### config.mk
export PLATFORM = asap7
export DESIGN_NAME = button_debouncer_array
export DESIGN_NICKNAME = d
export VERILOG_FILES = /design/src/rtl/button_pkg.sv /design/src/rtl/button_debouncer_array_channel.sv /design/src/rtl/button_debouncer_array.sv
export SDC_FILE = /design/constraint.sdc
export NUM_CORES = 1
export LEC_CHECK = 0
export ABC_CLOCK_PERIOD_IN_PS = 490
export CORE_ASPECT_RATIO = 0.5
export CORE_MARGIN = 1
export CORE_UTILIZATION = 55
export CORNER = TC
export DETAILED_ROUTE_END_ITERATION = 6
export DONT_BUFFER_PORTS = 1
export PLACE_DENSITY = 0.73
export SYNTH_ARGS = -nofsm -noshare
export SYNTH_HDL_FRONTEND = slang
export SYNTH_SLANG_ARGS = --single-unit
### constraint.sdc
# times in ps, capacitances in fF
create_clock -name clk -period 490 [get_ports clk]
set_clock_uncertainty 10 [all_clocks]
set_input_delay 73.5 -clock clk [delete_from_list [all_inputs] [get_ports clk]]
set_output_delay 73.5 -clock clk [all_outputs]
set_load 3 [all_outputs]
### src/rtl/button_pkg.sv
// button_pkg: shared hold-state type and counter sizing helper for the button debouncer array.
package button_pkg;

    typedef enum logic [1:0] {IDLE, HOLD, REPEAT} hold_state_t;

    function automatic int max_int(input int a, input int b);
        return (a > b) ? a : b;
    endfunction

endpackage

### src/rtl/button_debouncer_array_channel.sv
// button_channel: one button lane with synchroniser, tick-based debounce and hold/repeat FSM.
module button_channel
    import button_pkg::*;
#(
    parameter int ACTIVE_HIGH  = 1,
    parameter int DEB_TICKS    = 2,
    parameter int HOLD_TICKS   = 800,
    parameter int REPEAT_TICKS = 150
) (
    input  logic clk,
    input  logic reset,
    input  logic tick,
    input  logic btn_raw,
    output logic level_o,
    output logic press_o,
    output logic release_o,
    output logic long_o,
    output logic repeat_o,
    output logic press_next_o
);

    localparam int DW = $clog2(DEB_TICKS + 1);
    localparam int HW = $clog2(max_int(HOLD_TICKS, REPEAT_TICKS) + 1);
    localparam logic [DW-1:0] DEB_LAST  = DW'(DEB_TICKS - 1);
    localparam logic [HW-1:0] HOLD_LAST = HW'(HOLD_TICKS - 1);
    localparam logic [HW-1:0] REP_LAST  = HW'(REPEAT_TICKS > 0 ? REPEAT_TICKS - 1 : 0);
    localparam logic REP_EN = REPEAT_TICKS > 0;
    localparam logic INV    = ACTIVE_HIGH == 0;

    logic [1:0]    sync_q, sync_d;
    logic [DW-1:0] dcnt_q, dcnt_d;
    logic [HW-1:0] hcnt_q, hcnt_d;
    hold_state_t   state_q, state_d;
    logic          level_q, level_d;
    logic          press_q, press_d;
    logic          release_q, release_d;
    logic          long_q, long_d;
    logic          repeat_q, repeat_d;
    logic          s, accept, hold_done, rep_done, cnt_en;

    always_comb begin
        sync_d    = {sync_q[0], btn_raw};
        s         = sync_q[1] ^ INV;
        accept    = (s != level_q) && tick && (dcnt_q == DEB_LAST);
        dcnt_d    = (s == level_q || accept) ? '0 : dcnt_q + DW'(tick);
        level_d   = accept ? s : level_q;
        press_d   = accept && s;
        release_d = accept && !s;
        hold_done = (state_q == HOLD) && tick && (hcnt_q == HOLD_LAST);
        rep_done  = (state_q == REPEAT) && REP_EN && tick && (hcnt_q == REP_LAST);
        // A release accepted on an expiry tick swallows the long/repeat pulse.
        long_d    = hold_done && !release_d;
        repeat_d  = rep_done && !release_d;
        state_d   = release_d ? IDLE : press_d ? HOLD : hold_done ? REPEAT : state_q;
        cnt_en    = (state_q == HOLD) || ((state_q == REPEAT) && REP_EN);
        hcnt_d    = (release_d || press_d || hold_done || rep_done) ? '0 :
                    cnt_en ? hcnt_q + HW'(tick) : hcnt_q;
    end

    always_ff @(posedge clk or posedge reset) begin
        if (reset) begin
            sync_q    <= '0;
            dcnt_q    <= '0;
            hcnt_q    <= '0;
            state_q   <= IDLE;
            level_q   <= 1'b0;
            press_q   <= 1'b0;
            release_q <= 1'b0;
            long_q    <= 1'b0;
            repeat_q  <= 1'b0;
        end else begin
            sync_q    <= sync_d;
            dcnt_q    <= dcnt_d;
            hcnt_q    <= hcnt_d;
            state_q   <= state_d;
            level_q   <= level_d;
            press_q   <= press_d;
            release_q <= release_d;
            long_q    <= long_d;
            repeat_q  <= repeat_d;
        end
    end

    assign level_o      = level_q;
    assign press_o      = press_q;
    assign release_o    = release_q;
    assign long_o       = long_q;
    assign repeat_o     = repeat_q;
    assign press_next_o = press_d;

endmodule

### src/rtl/button_debouncer_array.sv
// button_debouncer_array: shared-prescaler multi-channel debouncer with press/release/long/repeat events.
module button_debouncer_array
    import button_pkg::*;
#(
    parameter int N_CH         = 5,
    parameter int ACTIVE_HIGH  = 1,
    parameter int TICK_DIV     = 50000,
    parameter int DEB_TICKS    = 2,
    parameter int HOLD_TICKS   = 800,
    parameter int REPEAT_TICKS = 150
) (
    input  logic            clk,
    input  logic            reset,
    input  logic [N_CH-1:0] btn_in,
    output logic [N_CH-1:0] btn_level,
    output logic [N_CH-1:0] btn_press,
    output logic [N_CH-1:0] btn_release,
    output logic [N_CH-1:0] btn_long,
    output logic [N_CH-1:0] btn_repeat,
    output logic            any_press
);

    localparam int PW = $clog2(TICK_DIV);
    localparam logic [PW-1:0] P_LAST = PW'(TICK_DIV - 1);

    logic [PW-1:0]   pcnt_q, pcnt_d;
    logic            any_press_q, any_press_d;
    logic            tick;
    logic [N_CH-1:0] press_next;

    always_comb begin
        tick        = pcnt_q == P_LAST;
        pcnt_d      = tick ? '0 : pcnt_q + PW'(1);
        // Built from the channels' next-state so it lines up with btn_press.
        any_press_d = |press_next;
    end

    always_ff @(posedge clk or posedge reset) begin
        if (reset) begin
            pcnt_q      <= '0;
            any_press_q <= 1'b0;
        end else begin
            pcnt_q      <= pcnt_d;
            any_press_q <= any_press_d;
        end
    end

    assign any_press = any_press_q;

    for (genvar i = 0; i < N_CH; i++) begin : g_ch
        button_channel #(
            .ACTIVE_HIGH (ACTIVE_HIGH),
            .DEB_TICKS   (DEB_TICKS),
            .HOLD_TICKS  (HOLD_TICKS),
            .REPEAT_TICKS(REPEAT_TICKS)
        ) u_ch (
            .clk         (clk),
            .reset       (reset),
            .tick        (tick),
            .btn_raw     (btn_in[i]),
            .level_o     (btn_level[i]),
            .press_o     (btn_press[i]),
            .release_o   (btn_release[i]),
            .long_o      (btn_long[i]),
            .repeat_o    (btn_repeat[i]),
            .press_next_o(press_next[i])
        );
    end

endmodule

* Yosys cells after proc, flatten, opt, wreduce, memory -nomap -nowiden
Index checks and enable logic that the tools add are counted.
** Word-level totals
- Register bits :: 122
- Bits in latches :: 0
- Bits in writable memories :: 0
- Bits in read-only memories :: 0
- Output and inout bits :: 26
- Memories kept :: 0
** Cells by class
- Add/subtract/negate cells :: 11
- Multipliers :: 0
- Div/mod/pow operators :: 0
- $lt $le $gt $ge :: 0
- Equal/unequal tests :: 36
- Shifts and indexed selects :: 0
- Muxes and demuxes :: 31
- Bitwise logic cells :: 0
- Reduce and logical (&&, ||, !) cells :: 96
** Operators by type and width (number)
- $mux 10 :: 10
- $add 10x1->10 :: 5
- $eq 10x10->1 const B :: 5
- $eq 10x8->1 const B :: 5
- $logic_and 1x1->1 :: 50
- $mux 2 :: 20
- $logic_or 1x1->1 :: 25
- $eq 2x1->1 const B :: 10
- $add 16x1->16 const B :: 1
- $eq 16x16->1 const B :: 1
- $mux 16 :: 1
- $reduce_bool 3->1 :: 5
- $add 2x1->2 :: 5
- $eq 2x2->1 const B :: 5
- $logic_not 1->1 :: 10
- $reduce_bool 2->1 :: 5
- $eq 1x1->1 :: 5
- $ne 1x1->1 :: 5
- $reduce_or 5->1 :: 1

* Logic depth before layout (Yosys ltp)
Gate-level depths: netlist of the first run.
- Depth in word-level cells :: 8
- Mapped depth :: 9
- Mapped depth without buffers :: 6

* By module
A second synthesis of the first run with hierarchy kept.
** Second synthesis, totals
- Cell total of the unflattened synthesis :: 566
- Area, all modules :: 86.547 um2
** By module, submodules not included
- button_channel :: times used 5, cells an instance 98, area an instance 14.813 um2, seq. area each 7.961 um2
- button_debouncer_array :: times used 1, cells an instance 76, area an instance 12.480 um2, seq. area each 6.444 um2

* Least setup slack after synthesis of the first run
Ideal clock, no wire load.
- Kind :: reg2reg
- From :: reg pcnt_q[0]
- To :: reg pcnt_q[15]
- Library setup time :: 18.5 ps
- Data arrival time :: 348.5 ps
- Data required time :: 461.5 ps
- Setup slack :: 113.0 ps
- Cell stages (with the launch flop) :: 8
- Path buffers :: 1
- Cells stage by stage :: DFFASRHQNx1 OR4x1 BUFx3 OR5x1 OR5x1 OR3x1 XOR2x2 AND2x4
** On the way
- Cells in the longest elaborated chain, start to end :: 2
- Elaborated cells on any way between the ends :: 3
** RTL lines
- start: declaration :: line button_debouncer_array.sv:26 : logic [PW-1:0] pcnt_q, pcnt_d;
- start signal: assignment :: line button_debouncer_array.sv:43 : pcnt_q <= pcnt_d;
- $add 16x1->16 / $eq 16x16->1 (equally long branches) :: line button_debouncer_array.sv:33, button_debouncer_array.sv:32
- $mux 16 * :: line button_debouncer_array.sv:33 : pcnt_d = tick ? '0 : pcnt_q + PW'(1);
- net pcnt_d[15] :: line button_debouncer_array.sv:26
Mark *: on every way through the listed nets, which the timed path passes. The rest lies on a longest branch.
A chain may end at the register's enable or synchronous reset.

* Worst setup path after layout of the first run
- From :: reg pcnt_q[5]
- To :: reg g_ch[3].u_ch.hcnt_q[3]
** On the way
- Cells in the longest elaborated chain, start to end :: 8
- Elaborated cells on any way between the ends :: 16
** RTL lines
- $eq 16x16->1 * :: line button_debouncer_array.sv:32 : tick = pcnt_q == P_LAST;
- parallel branches: the longest is 7 deep, another holds $add 10x1->10
- end signal: assignment :: line button_debouncer_array_channel.sv:74 : hcnt_q <= hcnt_d;
- end: declaration :: line button_debouncer_array_channel.sv:32 : logic [HW-1:0] hcnt_q, hcnt_d;
Mark *: on every way between the ends. The select of a mux whose other input is x is not followed.

==> flow_summary.json, run 1 <==
{
  "fin_tns_setup_ps": 0,
  "hold_viol_final": 0,
  "ir_worst_vdd_mv": 2.141,
  "postCtsSetupRepairBufs": 0,
  "drc_errors": 0,
  "htree_levels": 4,
  "rsz0062_at_grt": "false",
  "drt-m2-wl_um": 617,
  "swShare": 0.2996,
  "cts.sinks": 122,
  "gp_congestion": 0.5734,
  "fillerInstances": 804,
  "r2r_start": "pcnt_q[5]",
  "fmax_mhz": 2474,
  "final_layout_size_suffix_gt1_frac": 0.2377,
  "final_util": 0.6347,
  "via_count": 5990,
  "cp_data_required_time_ps": 544,
  "crit_path_end_kind": "flip-flop",
  "fin_crit_sh": 0.8251,
  "clk_path_buf_depth": 2,
  "syn_area_sq_um": 91.87,
  "yosysSeqAreaShare": 0.5034,
  "clkTransAtPathRegs_ps": 15,
  "layout.nets": 743,
  "grt_pass1_vias": 5270,
  "gr-usage-all-layers": 0.08832,
  "worstPathMaxFanout": 15,
  "cts_hold_buf": 15,
  "cp_cell_sequence": "AND4x2, AND5x2, NAND2x1, OR5x1, XOR2x2, AND2x2",
  "synth.avg_cell_area_sq_um": 0.1496,
  "cts_root_buf": "BUFx4",
  "first_pass_iters": 4,
  "portBuffers": 0,
  "yosysWarnings": 1,
  "worstMarginPinSlew_ps": 190.0,
  "p_seq_frac": 0.338,
  "cap_viol_max_count": 0,
  "p_leak_uw": 0.07497,
  "slew_violations": 0,
  "pwr-share-comb": 0.035,
  "crit_type": "reg -> reg",
  "cts_tree": "done",
  "slowest_stage": "DFFASRHQNx1",
  "synth.ff_latch_count": 122,
  "antenna_left": 0,
  "powerDensity_mw_per_mm2": 4847,
  "post_cts_resize_count": 0,
  "overflow": 0,
  "m3_length_um": 777,
  "clock_latency_ps": 84,
  "final_cell_mix": "122 x DFFASRHQNx1, 122 x TIEHIx1, 95 x INVx1",
  "ios": 33,
  "die_h_um": 11.14,
  "first_iter_violations": 148,
  "intPower_uw": 349.3,
  "min_path_type": "in -> reg",
  "setup_viol": 0,
  "routed_wl_mm": 1.587,
  "dieWidth_um": 20.28,
  "layout-area-overhead-vs-synth_pct": 12.01,
  "hpwl_mm": 1.131,
  "synth_cell_type_count": 30,
  "antenna_cells": 0,
  "grt_pass1_wl_mm": 2.565,
  "cp-startpoint": "pcnt_q[5]",
  "wl_per_cell_um": 1.947,
  "start_util": 0.5666,
  "rows": 33,
  "cts_buffers": 17,
  "routed-wl-m4_um": 156,
  "viasPerCell": 7.350,
  "status": "completed",
  "grt_max_degree": 61,
  "slew_headroom": 0.4063,
  "hp-start": "btn_in[0]",
  "dieArea_sq_um": 225.9,
  "synthCells": 614,
  "core_sq_um": 162.1,
  "pwr-share-clk": 0.627,
  "critPathLaunchType": "flip-flop",
  "p_sw_uw": 149.5,
  "crit_arrival_ps": 458,
  "period_needed_ps": 404.3,
  "crit_path_max_incr_delay_ps": 79
}
[flip-flops by register name, indices dropped and copies added, names as in the netlist]
| register | flops |
|---|---|
| g_ch.u_ch.long_o | 5 |
| any_press | 1 |
| g_ch.u_ch.repeat_o | 5 |
| pcnt_q | 16 |
| g_ch.u_ch.sync_q | 10 |
| g_ch.u_ch.state_q | 10 |
| g_ch.u_ch.dcnt_q | 10 |
| g_ch.u_ch.release_o | 5 |
| g_ch.u_ch.level_o | 5 |
| g_ch.u_ch.press_o | 5 |
| g_ch.u_ch.hcnt_q | 50 |
[stage by stage]
step                hold WS (ps)  cell area [sq um]  setup slack (ps)  cells  total power [uW]
finish                     14.84              102.9             85.72    815             498.8
global route               11.06              102.9             75.02    815             512.0
CTS                       0.5179              102.8             86.83    814             500.3
detailed placement         36.91              96.71             91.31    767             187.8
global placement           36.70              96.71             97.73    767             187.7
floorplan                  36.63              97.16             78.96    735             185.9
[power by group through the flow]
stage | clock network, uW | registers, uW | logic (uW)
6_report | 313 | 169 | 17.6
5_1_grt | 324 | 169 | 19.2
4_1_cts | 314 | 169 | 17.1
3_5_place_dp | 0 | 173 | 15.1
3_3_place_gp | 0 | 173 | 14.9
2_1_floorplan | 0 | 173 | 13.1
[cells in the mapped netlist]
| library cell | n | area, sq um |
|---|---|---|
| DFFASRHQNx1 | 122 | 46.25 |
| INVx1 | 96 | 4.199 |
| AND2x2 | 43 | 3.762 |
| AND3x1 | 41 | 3.587 |
| BUFx2 | 35 | 2.552 |
| OR3x1 | 29 | 2.537 |
| XOR2x2 | 28 | 4.491 |
| OR4x1 | 24 | 2.449 |
| XNOR2x2 | 23 | 3.689 |
| OR5x1 | 22 | 2.566 |
| AND4x1 | 20 | 2.041 |
| NOR2x1 | 18 | 1.575 |
| OAI21x1 | 17 | 1.983 |
| AO21x1 | 16 | 1.400 |
| NAND2x1 | 15 | 1.312 |
| OR2x2 | 13 | 1.137 |
| AND5x1 | 12 | 1.400 |
| AOI21x1 | 7 | 0.8165 |
| OA211x2 | 7 | 0.8165 |
| OA21x2 | 7 | 0.7144 |
| BUFx3 | 4 | 0.3499 |
| NAND3x1 | 4 | 0.6415 |
| NOR3x1 | 3 | 0.4811 |
| AO32x1 | 2 | 0.2333 |
| AND2x4 | 1 | 0.1458 |
| AND4x2 | 1 | 0.1166 |
| AND5x2 | 1 | 0.2916 |
| AOI22x1 | 1 | 0.1458 |
| OAI22x1 | 1 | 0.1458 |
| TIEHIx1 | 1 | 0.04374 |
[area by class of cell]
| type | instances | area (sq um) | share of cell area |
|---|---|---|---|
| repair buffers | 21 | 1.662 | 0.01615 |
| tie cells | 122 | 5.336 | 0.05186 |
| well taps | 66 | 1.925 | 0.01870 |
| clock inverters | 12 | 1.079 | 0.01048 |
| flip-flops and latches | 122 | 46.25 | 0.4494 |
| multi-input cells | 356 | 38.48 | 0.3739 |
| clock buffers | 20 | 3.951 | 0.03840 |
| inverters | 96 | 4.228 | 0.04109 |
[per-layer routing]
metal,up-vias,share of wire,GRT usage
M5,0,0.023,0.02454
M4,44,0.098,0.02770
M2,3403,0.39,0.2128
M7,-,0,0
M1,2182,-,-
M6,0,0,0
M3,361,0.49,0.1695
[critical path, delay by kind of cell (launching register included)]
family / cells / cell delay, ps
and+or+nand+nor: 5 / 254
DFF: 1 / 79
xor gates and xnor gates: 1 / 39
[kinds of logic (layout without fill, tap and decap cells)]
family / after synthesis / in the layout / share of synthesized area
AND/OR/NAND/NOR: 247 / 247 / 0.2617
XOR/XNOR: 51 / 51 / 0.08903
AO/OA/AOI/OAI: 58 / 58 / 0.06808
flip-flops: 122 / 122 / 0.5034
other: 1 / 122 / 0.0004761
buffers and inverters: 135 / 149 / 0.07729
[path summary, 6_finish.rpt]
kind | to | slack (ps) | cells after the start
max in group asynchronous | pcnt_q[6] | 321 | 3
worst max register to register | g_ch[3].u_ch.hcnt_q[3] | 86 | 6
min in group asynchronous | pcnt_q[10] | 18 | 2
worst min-delay path | g_ch[0].u_ch.sync_q[0] | 15 | 3
worst min register to register | g_ch[2].u_ch.sync_q[1] | 33 | 1
worst max-delay path | g_ch[3].u_ch.hcnt_q[3] | 86 | 6
No activity file was read; power rests on OpenSTA's default activity.
==> run 2: changes to the inputs <==
--- a/config.mk
+++ b/config.mk
@@ -5,14 +5,14 @@
 export SDC_FILE = /design/constraint.sdc
 export NUM_CORES = 1
 export LEC_CHECK = 0
-export ABC_CLOCK_PERIOD_IN_PS = 490
+export ABC_CLOCK_PERIOD_IN_PS = 360
 export CORE_ASPECT_RATIO = 0.5
 export CORE_MARGIN = 1
 export CORE_UTILIZATION = 55
 export CORNER = TC
 export DETAILED_ROUTE_END_ITERATION = 6
 export DONT_BUFFER_PORTS = 1
-export PLACE_DENSITY = 0.73
+export PLACE_DENSITY = 0.76
 export SYNTH_ARGS = -nofsm -noshare
 export SYNTH_HDL_FRONTEND = slang
 export SYNTH_SLANG_ARGS = --single-unit
==> constraint.sdc (replaced) <==
# times in ps, capacitances in fF
create_clock -name clk -period 360 [get_ports clk]
set_clock_uncertainty 10 [all_clocks]
set_input_delay 54 -clock clk [delete_from_list [all_inputs] [get_ports clk]]
set_output_delay 54 -clock clk [all_outputs]
set_load 3 [all_outputs]
==> flow_summary.json, run 2 (same netlist as run 1, synthesis figures left out) <==
{
  "clk_path_buf_depth": 2,
  "largest_reg_flops": 50,
  "wl_per_cell_um": 1.907,
  "drt-m2-wl_um": 616,
  "stdcell_count": 854,
  "critPathLaunchType": "flip-flop",
  "rr_worst_depth": 6,
  "slowest_stage": "OR5x1",
  "status": "completed",
  "cp_data_required_time_ps": 415,
  "hold_viol_final": 0,
  "crit_type": "reg -> reg",
  "crit_buf_inv": 0,
  "drc_errors": 0,
  "fin_crit_sh": 0.9869,
  "powerDensity_mw_per_mm2": 6406,
  "grt_pass1_vias": 5636,
  "cts_tree": "done",
  "start_util": 0.5666,
  "dieWidth_um": 20.28,
  "routed-wl-m4_um": 181,
  "hpwl_mm": 1.181,
  "setup_viol": 0,
  "cp_cell_sequence": "OR2x2, OR5x1, OR5x1, OR5x1, XOR2x2, AND2x2",
  "cts.sinks": 122,
  "fmax_mhz": 2815,
  "cts_buffers": 17,
  "first_pass_iters": 4,
  "ir_worst_vdd_mv": 2.916,
  "portBuffers": 0,
  "cp.depth": 6,
  "design_area_sq_um": 106.5,
  "die_h_um": 11.14,
  "layout.nets": 782,
  "slew_violations": 0,
  "viasPerCell": 7.224,
  "place_inst": 798,
  "rsz0062_at_grt": "false",
  "rows": 33,
  "grt_pass1_wl_mm": 2.664,
  "crit_family": "simple AND/OR/NAND/NOR gates",
  "final_layout_size_suffix_gt1_frac": 0.2779,
  "crit_path_max_incr_delay_ps": 69,
  "routed_wl_mm": 1.629,
  "cp_common_cell": "OR5x1",
  "min_path_type": "in -> async",
  "final_cell_mix": "122 x DFFASRHQNx1, 122 x TIEHIx1, 95 x INVx1",
  "worstMarginPinSlew_ps": 100.3,
  "gp_congestion": 0.5845,
  "top_register": "g_ch.u_ch.hcnt_q",
  "dieArea_sq_um": 225.9,
  "p_leak_uw": 0.08276,
  "place_area_sq_um": 99.60,
  "crit_path_end_kind": "flip-flop",
  "overflow": 0,
  "layout-area-overhead-vs-synth_pct": 15.89,
  "gr-usage-all-layers": 0.09171,
  "core_sq_um": 162.1,
  "final_util": 0.6566,
  "period_needed_ps": 355.3,
  "slew_headroom": 0.6865,
  "antenna_cells": 0,
  "grt_max_degree": 59,
  "fillerInstances": 803,
  "worstPathMaxFanout": 8,
  "antenna_left": 0,
  "clkTransAtPathRegs_ps": 16,
  "timing.hold.ws_ps": 8.172,
  "clock_latency_ps": 85,
  "cts_root_buf": "BUFx4",
  "ios": 33,
  "htree_levels": 4,
  "m3_length_um": 799,
  "cap_viol_max_count": 0,
  "reg_top3": "g_ch.u_ch.hcnt_q (50), pcnt_q (16)",
  "via_count": 6169,
  "crit_arrival_ps": 410,
  "first_iter_violations": 229
}
[run 2: changes by cell type in the layout (fill, tap and decap cells not counted)]
cell,change
INVx4,-2
OR4x2,+2
OR4x1,-2
BUFx2,+8
INVx5,+1
INVx6,+1
INVx3,-1
BUFx3,+29
BUFx6f,+3
[run 2: path summary, 6_finish.rpt]
check | startpoint | endpoint | slack (ps)
max | pcnt_q[15] | g_ch[3].u_ch.hcnt_q[9] | 5
min | reset | g_ch[0].u_ch.repeat_o | 8
max reg2reg | pcnt_q[15] | g_ch[3].u_ch.hcnt_q[9] | 5
min reg2reg | g_ch[3].u_ch.sync_q[0] | g_ch[3].u_ch.sync_q[1] | 32
max in group asynchronous | reset | g_ch[3].u_ch.hcnt_q[8] | 284
min in group clk | btn_in[4] | g_ch[4].u_ch.sync_q[0] | 10
[run 2: worst register-to-register path, stage delays in order, from the launching register on]
cell	delay, ps
DFFASRHQNx1	61
OR2x2	28
OR5x1	69
OR5x1	63
OR5x1	49
XOR2x2	37
AND2x2	19
[run 2: power by group]
part	switching, uW	total (uW)	leakage [uW]	internal [uW]
clock network	182	427	0.00723	245
registers	1.03	230	0.0177	229
logic	20.0	25.4	0.0578	5.36
[run 2: area by class of cell]
cell class	count	area, sq um	area share
inverter	96	4.228	0.03972
sequential	122	46.25	0.4344
multi-input combinational	356	38.51	0.3617
clock buffer	21	4.024	0.03780
tap	66	1.925	0.01808
tie	122	5.336	0.05012
clock inverter	11	1.050	0.009860
timing repair buffer	60	5.147	0.04834
[run 2: timing repair]
action / CTS / global route
endpoints found under the setup margin: 1 / 3
pin swaps: 1 / 2
hold endpoints to repair: 26 / 0
setup buffers: 1 / 0
gates resized for setup: 1 / 1
hold buffers: 23 / 0
[run 2: per-layer routing]
layer	vias up	part of all wire	track usage
M6	0	0	0
M3	418	0.49	0.1818
M2	3442	0.38	0.2240
M7	-	0	0
M5	2	0.019	0.01910
M4	47	0.11	0.02424
M1	2260	-	-
[run 2: metrics by stage]
stage,power (uW),setup TNS [ps],setup slack (ps)
finish,682.0,0,4.731
CTS,684.2,0,0.7500
global route,702.7,0,0.05088
detailed placement,255.8,0,0.7333
global placement,255.6,0,7.710
floorplan,253.0,-13.50,-11.37
==> run 3: changes to the inputs <==
--- a/config.mk
+++ b/config.mk
@@ -13,6 +13,7 @@
 export DETAILED_ROUTE_END_ITERATION = 6
 export DONT_BUFFER_PORTS = 1
 export PLACE_DENSITY = 0.76
+export REMOVE_ABC_BUFFERS = 1
 export SYNTH_ARGS = -nofsm -noshare
 export SYNTH_HDL_FRONTEND = slang
 export SYNTH_SLANG_ARGS = --single-unit
==> flow_summary.json, run 3 (same netlist as run 1, synthesis figures left out) <==
{
  "status": "completed",
  "slowest_stage": "DFFASRHQNx1",
  "clk_path_buf_depth": 2,
  "core_sq_um": 162.1,
  "cts_buffers": 17,
  "place_area_sq_um": 100.1,
  "antenna_left": 0,
  "timing.hold.ws_ps": 10.77,
  "final_layout_size_suffix_gt1_frac": 0.2797,
  "dieWidth_um": 20.28,
  "ir_worst_vdd_mv": 3.880,
  "final_cell_mix": "122 x DFFASRHQNx1, 122 x TIEHIx1, 94 x INVx1",
  "wl_per_cell_um": 1.916,
  "first_pass_iters": 3,
  "rows": 33,
  "powerDensity_mw_per_mm2": 6443,
  "largest_reg_flops": 50,
  "gr-usage-all-layers": 0.09315,
  "worstPathMaxFanout": 7,
  "rr_worst_depth": 6,
  "cap_viol_max_count": 0,
  "grt_max_degree": 41,
  "gr-usage-m4": 0.02060,
  "first_iter_violations": 163,
  "r2r-end": "g_ch[1].u_ch.hcnt_q[9]",
  "via_count": 6153,
  "crit_path_max_incr_delay_ps": 63,
  "top_register": "g_ch.u_ch.hcnt_q",
  "antenna_cells": 0,
  "grt_pass1_wl_mm": 2.718,
  "hold_viol_final": 0,
  "overflow": 0,
  "cp_data_required_time_ps": 412,
  "slew_violations": 0,
  "fillerInstances": 773,
  "cts.sinks": 122,
  "grt_pass1_vias": 5770,
  "use_m3": 0.1895,
  "r2r_setup_slack_ps": 3,
  "portBuffers": 0,
  "design_area_sq_um": 107.1,
  "cp-startpoint": "pcnt_q[3]",
  "cts_tree": "done",
  "fmax_mhz": 2805,
  "critPathLaunchType": "flip-flop",
  "grt_util_m2": 0.2227,
  "busiest_layer": "M2",
  "clock_latency_ps": 85,
  "fin_crit_sh": 0.9905,
  "reg_top3": "g_ch.u_ch.hcnt_q (50), pcnt_q (16)",
  "ios": 33,
  "cts_root_buf": "BUFx4",
  "slew_headroom": 0.3839,
  "setup_viol": 0,
  "clkTransAtPathRegs_ps": 15,
  "htree_levels": 4,
  "start_util": 0.5666,
  "crit_type": "reg -> reg",
  "cp_cell_sequence": "OR4x2, BUFx3, OR4x1, OR5x1, XOR2x2, AND2x2",
  "die_h_um": 11.14,
  "min_path_type": "in -> async",
  "layout-area-overhead-vs-synth_pct": 16.63,
  "rsz0062_at_grt": "false",
  "worstMarginPinSlew_ps": 197.2,
  "drc_errors": 0,
  "crit_path_end_kind": "flip-flop",
  "hpwl_mm": 1.193,
  "dieArea_sq_um": 225.9,
  "r2r_start": "pcnt_q[3]",
  "fin_tns_setup_ps": 0,
  "period_needed_ps": 356.6,
  "routed_wl_mm": 1.640,
  "viasPerCell": 7.188,
  "crit_arrival_ps": 409,
  "gp_congestion": 0.5590,
  "layout.nets": 786,
  "p_leak_uw": 0.08459
}
-- run 3: cell types whose count changed in the layout (fill, tap and decap cells not counted) --
cell    before  now
BUFx8        1    5
BUFx6f       4    7
INVx5        4    1
INVx6        2    0
BUFx2       24   25
BUFx3       33   34
INVx1       95   94
INVx2        0    1
INVx3        3    2
INVx4        3    2
OR2x2       13   12
OR2x6        0    1
OR4x1       22   23
OR4x2        2    1
-- run 3: area by class of cell --
type	instances	area (sq um)	share of cell area
Inverter	96	4.243	0.03960
Clock inverter	4	0.3499	0.003266
Sequential cell	122	46.25	0.4316
Timing Repair Buffer	64	5.672	0.05293
Tie cell	122	5.336	0.04980
Tap cell	66	1.925	0.01796
Multi-Input combinational cell	356	38.58	0.3601
Clock buffer	26	4.797	0.04477
-- run 3: worst max-delay path: cells and delay by family, from the launching register on --
kind                   cells  cell delay [ps]
AND/OR/NAND/NOR            4              196
flip-flops                 1               63
XOR/XNOR                   1               37
buffers and inverters      1               27
-- run 3: timing repair --
item / in CTS / in global routing
setup buffers: 0 / 1
setup endpoints to repair: 1 / 9
gates resized for setup: 0 / 3
hold endpoints to repair: 45 / 0
hold buffers: 23 / 0
pin swaps: 1 / 3
-- run 3: worst max path at each step --
stage | slack, ps | depth (start not counted) | end
2_1_floorplan | -46 | 6 | g_ch[3].u_ch.hcnt_q[3]
4_1_cts | 2 | 7 | g_ch[3].u_ch.hcnt_q[7]
5_1_grt | 2 | 7 | g_ch[3].u_ch.hcnt_q[7]
3_5_place_dp | 7 | 7 | g_ch[3].u_ch.hcnt_q[7]
6_report | 3 | 6 | g_ch[1].u_ch.hcnt_q[9]
3_3_place_gp | 12 | 7 | g_ch[3].u_ch.hcnt_q[7]
-- run 3: routing by layer --
| metal | vias up | wire (um) |
|---|---|---|
| M1 | 2266 | - |
| M2 | 3450 | 603 |
| M3 | 397 | 823 |
| M4 | 40 | 182 |
| M5 | 0 | 31 |
| M6 | 0 | 0 |
| M7 | - | 0 |
-- run 3: report_power, final --
part | switching [uW] | internal [uW] | leakage (uW)
Combinational | 20.1 | 5.38 | 0.0595
Clock | 162 | 273 | 0.00738
Sequential | 1.01 | 229 | 0.0177
-- run 3: stage by stage --
step           utilization  power (uW)  std cells  setup slack [ps]
3_5_place_dp        0.6175       255.8        802             7.250
3_3_place_gp        0.6175       255.7        802             11.92
4_1_cts             0.6596       690.3        855             1.943
6_report            0.6608       690.3        856             3.434
2_1_floorplan            -       253.1        696            -46.19
5_1_grt             0.6608       707.2        856             1.561
